==> src/rtl/proc_pkg.sv <==
// Shared types and constants for the 12-bit simple processor control path.
package proc_pkg;

  // Datapath widths
  localparam int PROC_IADDR_W = 3;
  localparam int PROC_INSTR_W = 12;
  localparam int PROC_RADDR_W = 3;
  localparam int PROC_DADDR_W = 4;

  // Opcodes; the remaining encodings (010, 011, 100, 111) are undefined
  typedef enum logic [2:0] {
    OP_LOAD  = 3'b000,
    OP_STORE = 3'b001,
    OP_ADD   = 3'b101,
    OP_SUB   = 3'b110
  } opcode_t;

  // Sequencer states, one instruction per FETCH..WB pass
  typedef enum logic [2:0] {
    ST_IDLE,
    ST_FETCH,
    ST_DECODE,
    ST_EXEC,
    ST_WB
  } state_t;

  // Instruction field positions
  localparam int OP_HI     = 11;
  localparam int OP_LO     = 9;
  localparam int ALU_WA_HI = 8;   // ALU destination register
  localparam int ALU_WA_LO = 6;
  localparam int MEM_R_HI  = 6;   // LOAD destination / STORE source register
  localparam int MEM_R_LO  = 4;
  localparam int RB_HI     = 5;   // second ALU operand
  localparam int RB_LO     = 3;
  localparam int RA_HI     = 2;   // first ALU operand
  localparam int RA_LO     = 0;
  localparam int DADDR_HI  = 3;   // data-memory word address
  localparam int DADDR_LO  = 0;

endpackage

==> src/rtl/instr_decoder.sv <==
// Combinational instruction decoder: IR -> register/memory addresses and op class.
// The field layout is fixed to the 12-bit encoding defined in proc_pkg.
module instr_decoder
  import proc_pkg::*;
(
  input  logic [PROC_INSTR_W-1:0] ir,
  output logic [PROC_RADDR_W-1:0] ra1,
  output logic [PROC_RADDR_W-1:0] ra2,
  output logic [PROC_RADDR_W-1:0] wa,
  output logic [PROC_DADDR_W-1:0] dmem_addr,
  output logic                    is_load,
  output logic                    is_store,
  output logic                    is_alu,
  output logic                    alu_sub,
  output logic                    illegal
);

  logic [2:0] op;
  assign op = ir[OP_HI:OP_LO];

  // Classify the opcode and pick the register fields that class uses
  always_comb begin
    is_load  = 1'b0;
    is_store = 1'b0;
    is_alu   = 1'b0;
    alu_sub  = 1'b0;
    illegal  = 1'b0;
    case (op)
      OP_LOAD:  is_load  = 1'b1;
      OP_STORE: is_store = 1'b1;
      OP_ADD:   is_alu   = 1'b1;
      OP_SUB: begin
        is_alu  = 1'b1;
        alu_sub = 1'b1;
      end
      default:  illegal  = 1'b1;
    endcase
    // ALU ops use the low/high operand fields; memory ops share the [6:4] register field
    ra1       = is_alu ? ir[RA_HI:RA_LO] : ir[MEM_R_HI:MEM_R_LO];
    ra2       = ir[RB_HI:RB_LO];
    wa        = is_alu ? ir[ALU_WA_HI:ALU_WA_LO] : ir[MEM_R_HI:MEM_R_LO];
    dmem_addr = ir[DADDR_HI:DADDR_LO];
  end

endmodule

==> src/rtl/proc_control_unit.sv <==
// Multicycle sequencer: owns PC and IR, runs FETCH/DECODE/EXEC/WB per instruction
// and drives regfile, ALU and data-memory strobes as decodes of state and IR.
module proc_control_unit
  import proc_pkg::*;
#(
  parameter int IADDR_W = PROC_IADDR_W,
  parameter int INSTR_W = PROC_INSTR_W,
  parameter int RADDR_W = PROC_RADDR_W,
  parameter int DADDR_W = PROC_DADDR_W
) (
  input  logic               clk,
  input  logic               reset_n,
  input  logic               start,
  input  logic               step_mode,
  output logic [IADDR_W-1:0] imem_addr,
  input  logic [INSTR_W-1:0] imem_data,
  output logic [RADDR_W-1:0] rf_ra1,
  output logic [RADDR_W-1:0] rf_ra2,
  output logic [RADDR_W-1:0] rf_wa,
  output logic               rf_we,
  output logic               rf_wsel,
  output logic               alu_sub,
  output logic [DADDR_W-1:0] dmem_addr,
  output logic               dmem_we,
  output logic               busy,
  output logic               done,
  output logic               illegal,
  output logic [IADDR_W-1:0] pc
);

  state_t               state_reg, state_next;
  logic [IADDR_W-1:0]   pc_reg, pc_next;
  logic [INSTR_W-1:0]   ir_reg, ir_next;
  logic                 step_reg, step_next;

  logic dec_load, dec_store, dec_alu, dec_illegal;

  instr_decoder u_dec (
    .ir        (ir_reg),
    .ra1       (rf_ra1),
    .ra2       (rf_ra2),
    .wa        (rf_wa),
    .dmem_addr (dmem_addr),
    .is_load   (dec_load),
    .is_store  (dec_store),
    .is_alu    (dec_alu),
    .alu_sub   (alu_sub),
    .illegal   (dec_illegal)
  );

  // ALU result feeds the regfile for ADD/SUB, data memory for LOAD
  assign rf_wsel   = dec_alu;
  assign imem_addr = pc_reg;
  assign pc        = pc_reg;
  assign busy      = (state_reg != ST_IDLE);

  // State, PC, IR and step latch; async reset drops any pending strobe at once
  always_ff @(posedge clk or negedge reset_n) begin
    if (!reset_n) begin
      state_reg <= ST_IDLE;
      pc_reg    <= '0;
      ir_reg    <= '0;
      step_reg  <= 1'b0;
    end else begin
      state_reg <= state_next;
      pc_reg    <= pc_next;
      ir_reg    <= ir_next;
      step_reg  <= step_next;
    end
  end

  // Next-state sequencing and strobe decode
  always_comb begin
    state_next = state_reg;
    pc_next    = pc_reg;
    ir_next    = ir_reg;
    step_next  = step_reg;
    rf_we      = 1'b0;
    dmem_we    = 1'b0;
    done       = 1'b0;
    illegal    = 1'b0;
    case (state_reg)
      ST_IDLE: begin
        // start is only honoured here, so a pulse while busy has no effect
        if (start) begin
          step_next  = step_mode;
          state_next = ST_FETCH;
        end
      end
      ST_FETCH: begin
        ir_next    = imem_data;
        state_next = ST_DECODE;
      end
      ST_DECODE: begin
        state_next = ST_EXEC;
      end
      ST_EXEC: begin
        dmem_we    = dec_store;
        illegal    = dec_illegal;
        state_next = ST_WB;
      end
      ST_WB: begin
        rf_we   = dec_load | dec_alu;
        pc_next = pc_reg + 1'b1;
        // Stop after one instruction in step mode, or once the PC wraps
        if (step_reg || (pc_reg == {IADDR_W{1'b1}})) begin
          done       = 1'b1;
          state_next = ST_IDLE;
        end else begin
          state_next = ST_FETCH;
        end
      end
      default: begin
        state_next = ST_IDLE;
      end
    endcase
  end

endmodule

==> config.mk <==
export PLATFORM = asap7
export DESIGN_NAME = proc_control_unit
export DESIGN_NICKNAME = d
export VERILOG_FILES = /design/src/rtl/proc_pkg.sv /design/src/rtl/instr_decoder.sv /design/src/rtl/proc_control_unit.sv
export SDC_FILE = /design/constraint.sdc
export NUM_CORES = 1
export LEC_CHECK = 0
export CORE_MARGIN = 2.5
export CORE_UTILIZATION = 55
export CORNER = WC
export CTS_CLUSTER_DIAMETER = 40
export DETAILED_ROUTE_END_ITERATION = 7
export DONT_BUFFER_PORTS = 1
export PLACE_DENSITY = 0.75
export SYNTH_ARGS = -nofsm -noshare
export SYNTH_HDL_FRONTEND = slang
export SYNTH_HIERARCHICAL = 1
export SYNTH_MINIMUM_KEEP_SIZE = 0
export SYNTH_SLANG_ARGS = --single-unit
==> constraint.sdc <==
# times in ps, capacitances in fF
create_clock -name clk -period 290 [get_ports clk]
set_input_delay 14.5 -clock clk [delete_from_list [all_inputs] [get_ports clk]]
set_output_delay 14.5 -clock clk [all_outputs]
set_load 1 [all_outputs]
Word level (Yosys, flattened, before mapping)
Cells that the tools add are included.
{ "word_totals": {"regBits": 19, "out_inout_bits": 26, "wordCells": 37} }
{ "classes": {"add_sub_neg": 1, "n_eq_ne": 9, "n_mux": 15, "bitwise_logic": 1, "reduce_logical": 7} }
{ "ops": {"columns": ["cell", "count"], "rows": [
  ["case mux 3 bit (5 select lines)", 1],
  ["== test 3 bit, second input constant", 4],
  ["2-to-1 mux 1 bit", 11],
  ["2-to-1 mux 3 bit", 3],
  ["== test 3 x 1 -> 1 bit, second input constant", 2],
  ["== test 3 x 2 -> 1 bit, second input constant", 2],
  ["logical NOT 3 bit", 2],
  ["OR reduction 4 bit", 1],
  ["adder 3 x 1 -> 3 bit, second input constant", 1],
  ["nonzero test 3 bit", 1],
  ["inequality test 2 bit, second input constant", 1],
  ["AND reduction 2 bit", 1],
  ["OR reduction 2 bit", 1],
  ["logical OR 1 bit", 1],
  ["bitwise OR 1 bit", 1]
]} }

Depth between registers and ports, before layout
Gate-level depths: netlist (run 1).
{ "logic_depth": {"ltp_word": 5, "mapped_depth": 5, "depth_no_buf": 5} }

Cells and area by module
The synthesis (run 1) kept the hierarchy.
{ "by_module_without_submodules": {"columns": ["module", "n_inst", "cells_each", "area_each_um2", "seq_area_each_um2"], "rows": [
  ["proc_control_unit", 1, 95, 13.866, 7.203],
  ["instr_decoder", 1, 27, 2.449, 0.000]
]} }

Worst setup path before layout (run 1)
Ideal clock, no wire load.
{ "synth_path": {"path_kind": "register to register", "start": "reg state_reg[0]", "end": "reg ir_reg[10]", "setup_time_ps": 34.1, "arrival_ps": 268.8, "t_required_ps": 255.9, "slack_ps": -13.0, "path_stages_with_launch": 5, "n_path_buf": 1, "period_less_slack_ps": 303.0, "cell_sequence": "DFFASRHQNx1 INVx2 BUFx2 AND4x1 AO21x2"} }
{ "synth_between": {"elab_chain_len": 1} }
{ "synth_rtl": {"columns": ["element", "line_no", "text"], "rows": [
  ["from (decl)", "proc_control_unit.sv:31", "state_t state_reg, state_next;"],
  ["from (signal assigned)", "proc_control_unit.sv:65", "state_reg <= state_next;"],
  ["== test 3 x 1 -> 1 bit", "proc_control_unit.sv:82", "case (state_reg)"],
  ["to (signal assigned)", "proc_control_unit.sv:67", "ir_reg <= ir_next;"],
  ["to (decl)", "proc_control_unit.sv:33", "logic [INSTR_W-1:0] ir_reg, ir_next;"]
]} }
Every way passes these cells.
A chain may end at the register's enable or synchronous reset.

Worst setup path after layout (run 1)
{ "layout_path": {"start": "reg ir_reg[10]", "end": "out rf_wa[1]"} }
{ "layout_between": {"elab_chain_len": 4} }
{ "layout_rtl": {"columns": ["element", "line_no", "text"], "rows": [
  ["== test 3 bit", "instr_decoder.sv:28", "case (op)"],
  ["OR reduction 2 bit (no source line) (*)", null, null],
  ["2-to-1 mux 1 bit (*)", "instr_decoder.sv:28", null],
  ["2-to-1 mux 3 bit (*)", "instr_decoder.sv:41", "wa = is_alu ? ir[ALU_WA_HI:ALU_WA_LO] : ir[MEM_R_HI:MEM_R_LO];"],
  ["to (decl)", "proc_control_unit.sv:19", "output logic [RADDR_W-1:0] rf_wa,"]
]} }
Every way passes the cells marked *; elsewhere a longest branch is shown, timed or not.

==> results of run 1 <==
report_power, final:
group / total (mW) / internal [mW] / switching (mW)
combinational: 0.304 / 0.165 / 0.139
clock: 0.0294 / 0.0109 / 0.0185
sequential: 0.116 / 0.102 / 0.0139
final cells by class:
type	count	area, um2	share of cell area
Sequential cell	19	7.20	0.313
Multi-Input combinational cell	62	6.82	0.297
Timing Repair Buffer	62	5.58	0.243
Inverter	23	1.14	0.0495
Tap cell	38	1.11	0.0482
Tie cell	19	0.831	0.0362
Clock buffer	4	0.292	0.0127
metrics by stage:
step	hold slack, ps	area, um2	TNS [ps]
floorplan	-13.7	17.2	0
global placement	-12.9	17.8	0
detailed placement	-12.9	17.8	-18.1
CTS	15.2	22.6	-574
global route	12.3	23.0	-930
finish	15.7	23.0	-686
worst max-delay path: cells and delay by family, from the launching register on:
kind                      cells  cell delay, ps
DFF                           1             102
xor gates and xnor gates      1              48
AOI/OAI and AO/OA             1              48
and+or+nand+nor               1              42
buffers and inverters         1              26
Yosys cell counts:
cell type / count
INVx1: 20
DFFASRHQNx1: 19
AO21x2: 16
AND4x1: 13
BUFx2: 13
AND2x2: 4
AND3x1: 4
OA21x2: 4
OR3x1: 4
AO21x1: 3
XNOR2x2: 3
BUFx3: 2
BUFx6f: 2
INVx2: 2
NOR2x1: 2
XNOR2x1: 2
AO33x2: 1
AOI211x1: 1
INVx3: 1
NAND2x1: 1
NOR2x2: 1
OR2x2: 1
OR4x1: 1
TIEHIx1: 1
XOR2x2: 1
timing repair:
| action | in CTS | in global routing |
|---|---|---|
| endpoints found under the setup margin | 25 | 30 |
| setup buffers | 14 | 5 |
| pin swaps | 9 | 12 |
| hold endpoints to repair | 33 | 0 |
| hold buffers | 33 | 0 |
| gates cloned | 1 | 0 |
| resized for setup | 32 | 4 |
path summary, 6_finish.rpt:
kind                            slack, ps            to  cells after the start    startpoint
worst min-delay path                   16     ir_reg[6]                      4  imem_data[6]
min in group asynchronous              26     ir_reg[0]                      4       reset_n
max in group asynchronous             226    ir_reg[10]                      4       reset_n
worst min register to register        104     ir_reg[7]                      2     ir_reg[7]
worst max register to register        -12  imem_addr[0]                      5  state_reg[1]
worst max-delay path                  -59      rf_wa[1]                      4    ir_reg[10]
logic make-up (layout without fill, tap and decap cells):
group,Yosys count,count (layout),synth area share
AO/OA/AOI/OAI,25,25,0.161
buffers and inverters,40,89,0.152
XOR/XNOR,6,6,0.0608
other,1,19,0.00268
AND/OR/NAND/NOR,31,31,0.182
flip-flops,19,19,0.441
metal layers:
layer	wire, um	part of all wire	global-route usage
M7	0	0	0
M6	0	0	0
M5	24	0.054	0.0187
M4	49	0.11	0.0200
M3	223	0.51	0.0974
M2	143	0.32	0.0885
layout by cell type, fill, tap and decap left out, types with 3 or more instances in the layout:
cell type and n:
BUFx2 45, AO21x1 3, TIEHIx1 19, XNOR2x2 3, AO21x2 16, AND2x2 3, DFFASRHQNx1 19, OA21x2 4
BUFx6f 13, AND4x1 13, INVx2 5, AND3x1 3, INVx1 16, BUFx3 8, OR3x1 4
==> results.sh, run 1 <==
export IMPL_die_area_um2=109
export IMPL_cts_tree="built"
export IMPL_placed_cells=171
export IMPL_fillers=124
export IMPL_drc=0
export IMPL_yosys_register_bits=19
export IMPL_die_w_um=10.4
export IMPL_cpPeakStageDelay_ps=102
export IMPL_worst_slew_pin_slew_ps=132
export IMPL_outcome="finished with violations"
export IMPL_max_clock_freq_ghz=2.86
export IMPL_crit_chain="INVx2 > XNOR2x1 > NOR2x2 > AO21x2"
export IMPL_synth_area_um2=16.3
export IMPL_hold_viol=0
export IMPL_grt_pass1_vias=1308
export IMPL_finalPower_uw=450
export IMPL_cts_inserted_buffers=3
export IMPL_start_kind="flip-flop"
export IMPL_die_height_um=10.4
export IMPL_cp_end_kind="output port"
export IMPL_min_path_type="input pin to flip-flop"
export IMPL_fin_cells=227
export IMPL_timing_worst_setup_path_type="flip-flop to output port"
export IMPL_fin_ws_ps=-59.1
export IMPL_ioPinCount=42
export IMPL_yosysWarnings=33
export IMPL_largest_register_ffs=12
export IMPL_cp_slowest_cell="DFFASRHQNx1"
export IMPL_setup_violations_final=27
export IMPL_numClockSinks=19
export IMPL_wl_per_cell_um=1.94
export IMPL_drtAntennaViolNets=0
export IMPL_nets=206
export IMPL_p_leak_nw=240
export IMPL_synth_distinct_cells=25
export IMPL_vias=1364
export IMPL_insertedDiodeCount=0
export IMPL_power_density_nw_per_um2=19600
export IMPL_skew_ps=5.88
export IMPL_viasPerCell=6.01
export IMPL_core_um2=27.7
export IMPL_required_ps=276
export IMPL_path_max_fanout=8
export IMPL_grt_overflow=0
export IMPL_gp_congestion=0.461
export IMPL_maxCapViolCount=0
export IMPL_routed_wl_um=441
export IMPL_placement_io_buffers=0
export IMPL_path_clk_slew_ps=51
export IMPL_utilization=0.829
export IMPL_initial_core_util=0.589
export IMPL_syn_area_per_cell_um2=0.134
export IMPL_grt_usage=0.0463
export IMPL_root_buffer="BUFx2"
export IMPL_dr_pass1_iters=2
export IMPL_dp_hpwl_um=303
export IMPL_fin_crit_sh=1.20
export IMPL_grt_max_degree=20
export IMPL_syn_inst=122
export IMPL_violations="negative setup slack"
export IMPL_cts_max_path_buffers=2
export IMPL_drv_slew=0
export IMPL_drive_gt1_frac=0.561
export IMPL_rows=19
export IMPL_netlist_area_leader_share=0.441
export IMPL_clkLatencyLatePin_ps=68
export IMPL_seq_area_frac_synth=0.441
export IMPL_grt_first_pass_wirelength_um=653
export IMPL_drt_initial_drc_count=7
export IMPL_peakVddDrop_uv=11100
export IMPL_synth_area_leaders="DFFASRHQNx1, AO21x2, AND4x1, BUFx2, INVx1"
export IMPL_fin_crit_ps=349
export IMPL_rsz0062_at_grt="yes"
export IMPL_dp_slack_ps=-2.23
export IMPL_area_growth_syn_to_layout_pct=40.8
export IMPL_relSlewSlack=0.587
export IMPL_cp_arrival_ps=335
export IMPL_htreeDepth=1
export IMPL_synth_area_leader_cell="DFFASRHQNx1"
No activity file was read; power rests on OpenSTA's default activity.
==> run 2: changes to the inputs <==
--- a/config.mk
+++ b/config.mk
@@ -12,6 +12,7 @@
 export DETAILED_ROUTE_END_ITERATION = 7
 export DONT_BUFFER_PORTS = 1
 export PLACE_DENSITY = 0.75
+export RECOVER_POWER = 100
 export SYNTH_ARGS = -nofsm -noshare
 export SYNTH_HDL_FRONTEND = slang
 export SYNTH_HIERARCHICAL = 1
==> run 2 against run 1 <==
Effect of this change:
- the run still ends with negative setup slack unresolved
- cell count unchanged
- worst setup slack about the same
- sequential power about the same
- total power shrank 0.60%
- critical endpoint unchanged
- largest cell class unchanged
- highest routed layer unchanged
==> results.sh, run 2 (synthesis results as in run 1) <==
export IMPL_regArea_um2=7.20
export IMPL_path_max_fanout=8
export IMPL_worstReg2RegStart="state_reg[1]"
export IMPL_placed_cells=171
export IMPL_grt_first_pass_wirelength_um=653
export IMPL_clkLatencyLatePin_ps=68
export IMPL_max_clock_freq_ghz=2.86
export IMPL_layout_common_cells="BUFx2, DFFASRHQNx1, TIEHIx1"
export IMPL_insertedDiodeCount=0
export IMPL_initial_core_util=0.589
export IMPL_hold_viol=0
export IMPL_hold_end="ir_reg[6]"
export IMPL_path_clk_slew_ps=51
export IMPL_die_height_um=10.4
export IMPL_skew_ps=5.82
export IMPL_violations="negative setup slack"
export IMPL_cts_tree="built"
export IMPL_cp_end_kind="output port"
export IMPL_dp_slack_ps=-2.23
export IMPL_wl_m2_um=142
export IMPL_gp_congestion=0.461
export IMPL_die_w_um=10.4
export IMPL_fillers=124
export IMPL_htreeDepth=1
export IMPL_rows=19
export IMPL_grt_overflow=0
export IMPL_p_leak_nw=238
export IMPL_fin_ws_ps=-59.1
export IMPL_required_ps=276
export IMPL_drc=0
export IMPL_startpoint="ir_reg[10]"
export IMPL_cts_max_path_buffers=2
export IMPL_dp_hpwl_um=303
export IMPL_routed_wl_um=440
export IMPL_placement_io_buffers=0
export IMPL_drive_gt1_frac=0.561
export IMPL_dr_pass1_iters=2
export IMPL_multiInputGateArea_um2=6.82
export IMPL_utilization=0.827
export IMPL_peakVddDrop_uv=11100
export IMPL_whs_path_depth=4
export IMPL_largest_register_ffs=12
export IMPL_drt_initial_drc_count=7
export IMPL_vias=1364
export IMPL_cp_arrival_ps=335
export IMPL_setup_violations_final=26
export IMPL_numClockSinks=19
export IMPL_power_density_nw_per_um2=19500
export IMPL_fin_crit_ps=349
export IMPL_maxCapViolCount=0
export IMPL_timing_worst_setup_path_type="flip-flop to output port"
export IMPL_outcome="finished with violations"
export IMPL_viasPerCell=6.01
export IMPL_route_m4_wl_um=49
export IMPL_grt_usage=0.0463
export IMPL_finalSetupTns_ps=-671
export IMPL_grt_pass1_vias=1308
export IMPL_drv_slew=0
export IMPL_wl_per_cell_um=1.94
export IMPL_r2r_end="state_reg[1]"
export IMPL_rsz0062_at_grt="yes"
export IMPL_min_path_type="input pin to flip-flop"
export IMPL_route_m3_wl_um=223
export IMPL_fin_crit_sh=1.20
export IMPL_ioPinCount=42
export IMPL_root_buffer="BUFx2"
export IMPL_area_growth_syn_to_layout_pct=40.4
export IMPL_nets=206
export IMPL_cts_inserted_buffers=3
export IMPL_drtAntennaViolNets=0
export IMPL_die_area_um2=109
export IMPL_reg2regPathDepth=5
export IMPL_whs_ps=15.8
export IMPL_final_common_cell="BUFx2"
export IMPL_relSlewSlack=0.587
export IMPL_grt_max_degree=20
export IMPL_worst_slew_pin_slew_ps=132
export IMPL_fin_cells=227
export IMPL_start_kind="flip-flop"
export IMPL_regToRegSetupSlack_ps=-15
export IMPL_hold_start="imem_data[6]"
export IMPL_core_um2=27.7
## run 2: changes by cell type in the layout (fill, tap and decap cells not counted)
cell	delta
BUFx6f	-1
BUFx2	+1
## run 2: per-stage QoR
stage               power, mW  instance area [um2]
floorplan               0.329                 17.2
global placement        0.341                 17.8
detailed placement      0.345                 17.8
CTS                     0.436                 22.6
global route            0.463                 22.9
finish                  0.447                 22.9
## run 2: worst max-delay path, stage by stage (launching register included)
cell	delay, ps
DFFASRHQNx1	102
INVx2	26
XNOR2x1	48
NOR2x2	42
AO21x2	48
## run 2: routing by layer
layer	vias up	GRT usage	part of all wire
M1	501	-	-
M2	722	0.0885	0.32
M3	110	0.0974	0.51
M4	31	0.0200	0.11
M5	0	0.0187	0.055
M6	0	0	0
M7	-	0	0
## run 2: worst max path at each step
stage	cells after the start	to	slack [ps]
global route	4	rf_wa[0]	-70
global placement	5	ir_reg[1]	0.3
floorplan	3	imem_addr[0]	3
finish	4	rf_wa[1]	-59
detailed placement	5	ir_reg[10]	-2
CTS	4	rf_wa[0]	-60
## run 2: area by class of cell
type,instances,share of cell area
clock buffer,4,0.0127
multi-input combinational,62,0.298
sequential,19,0.314
inverter,23,0.0496
tie,19,0.0363
tap,38,0.0484
timing repair buffer,62,0.241
## run 2: power breakdown
group	leakage (nW)	switching, mW	internal, mW
Sequential	43.4	0.0135	0.102
Clock	3.77	0.0184	0.0109
Combinational	191	0.139	0.163
Total	238	0.171	0.276
## run 2: timing repair
item / CTS / global route
endpoints found under the hold margin: 33 / 0
hold buffers: 33 / 0
endpoints found under the setup margin: 25 / 30
gates resized for setup: 32 / 4
setup buffers: 14 / 5
pin swaps: 9 / 12
cloned: 1 / 0
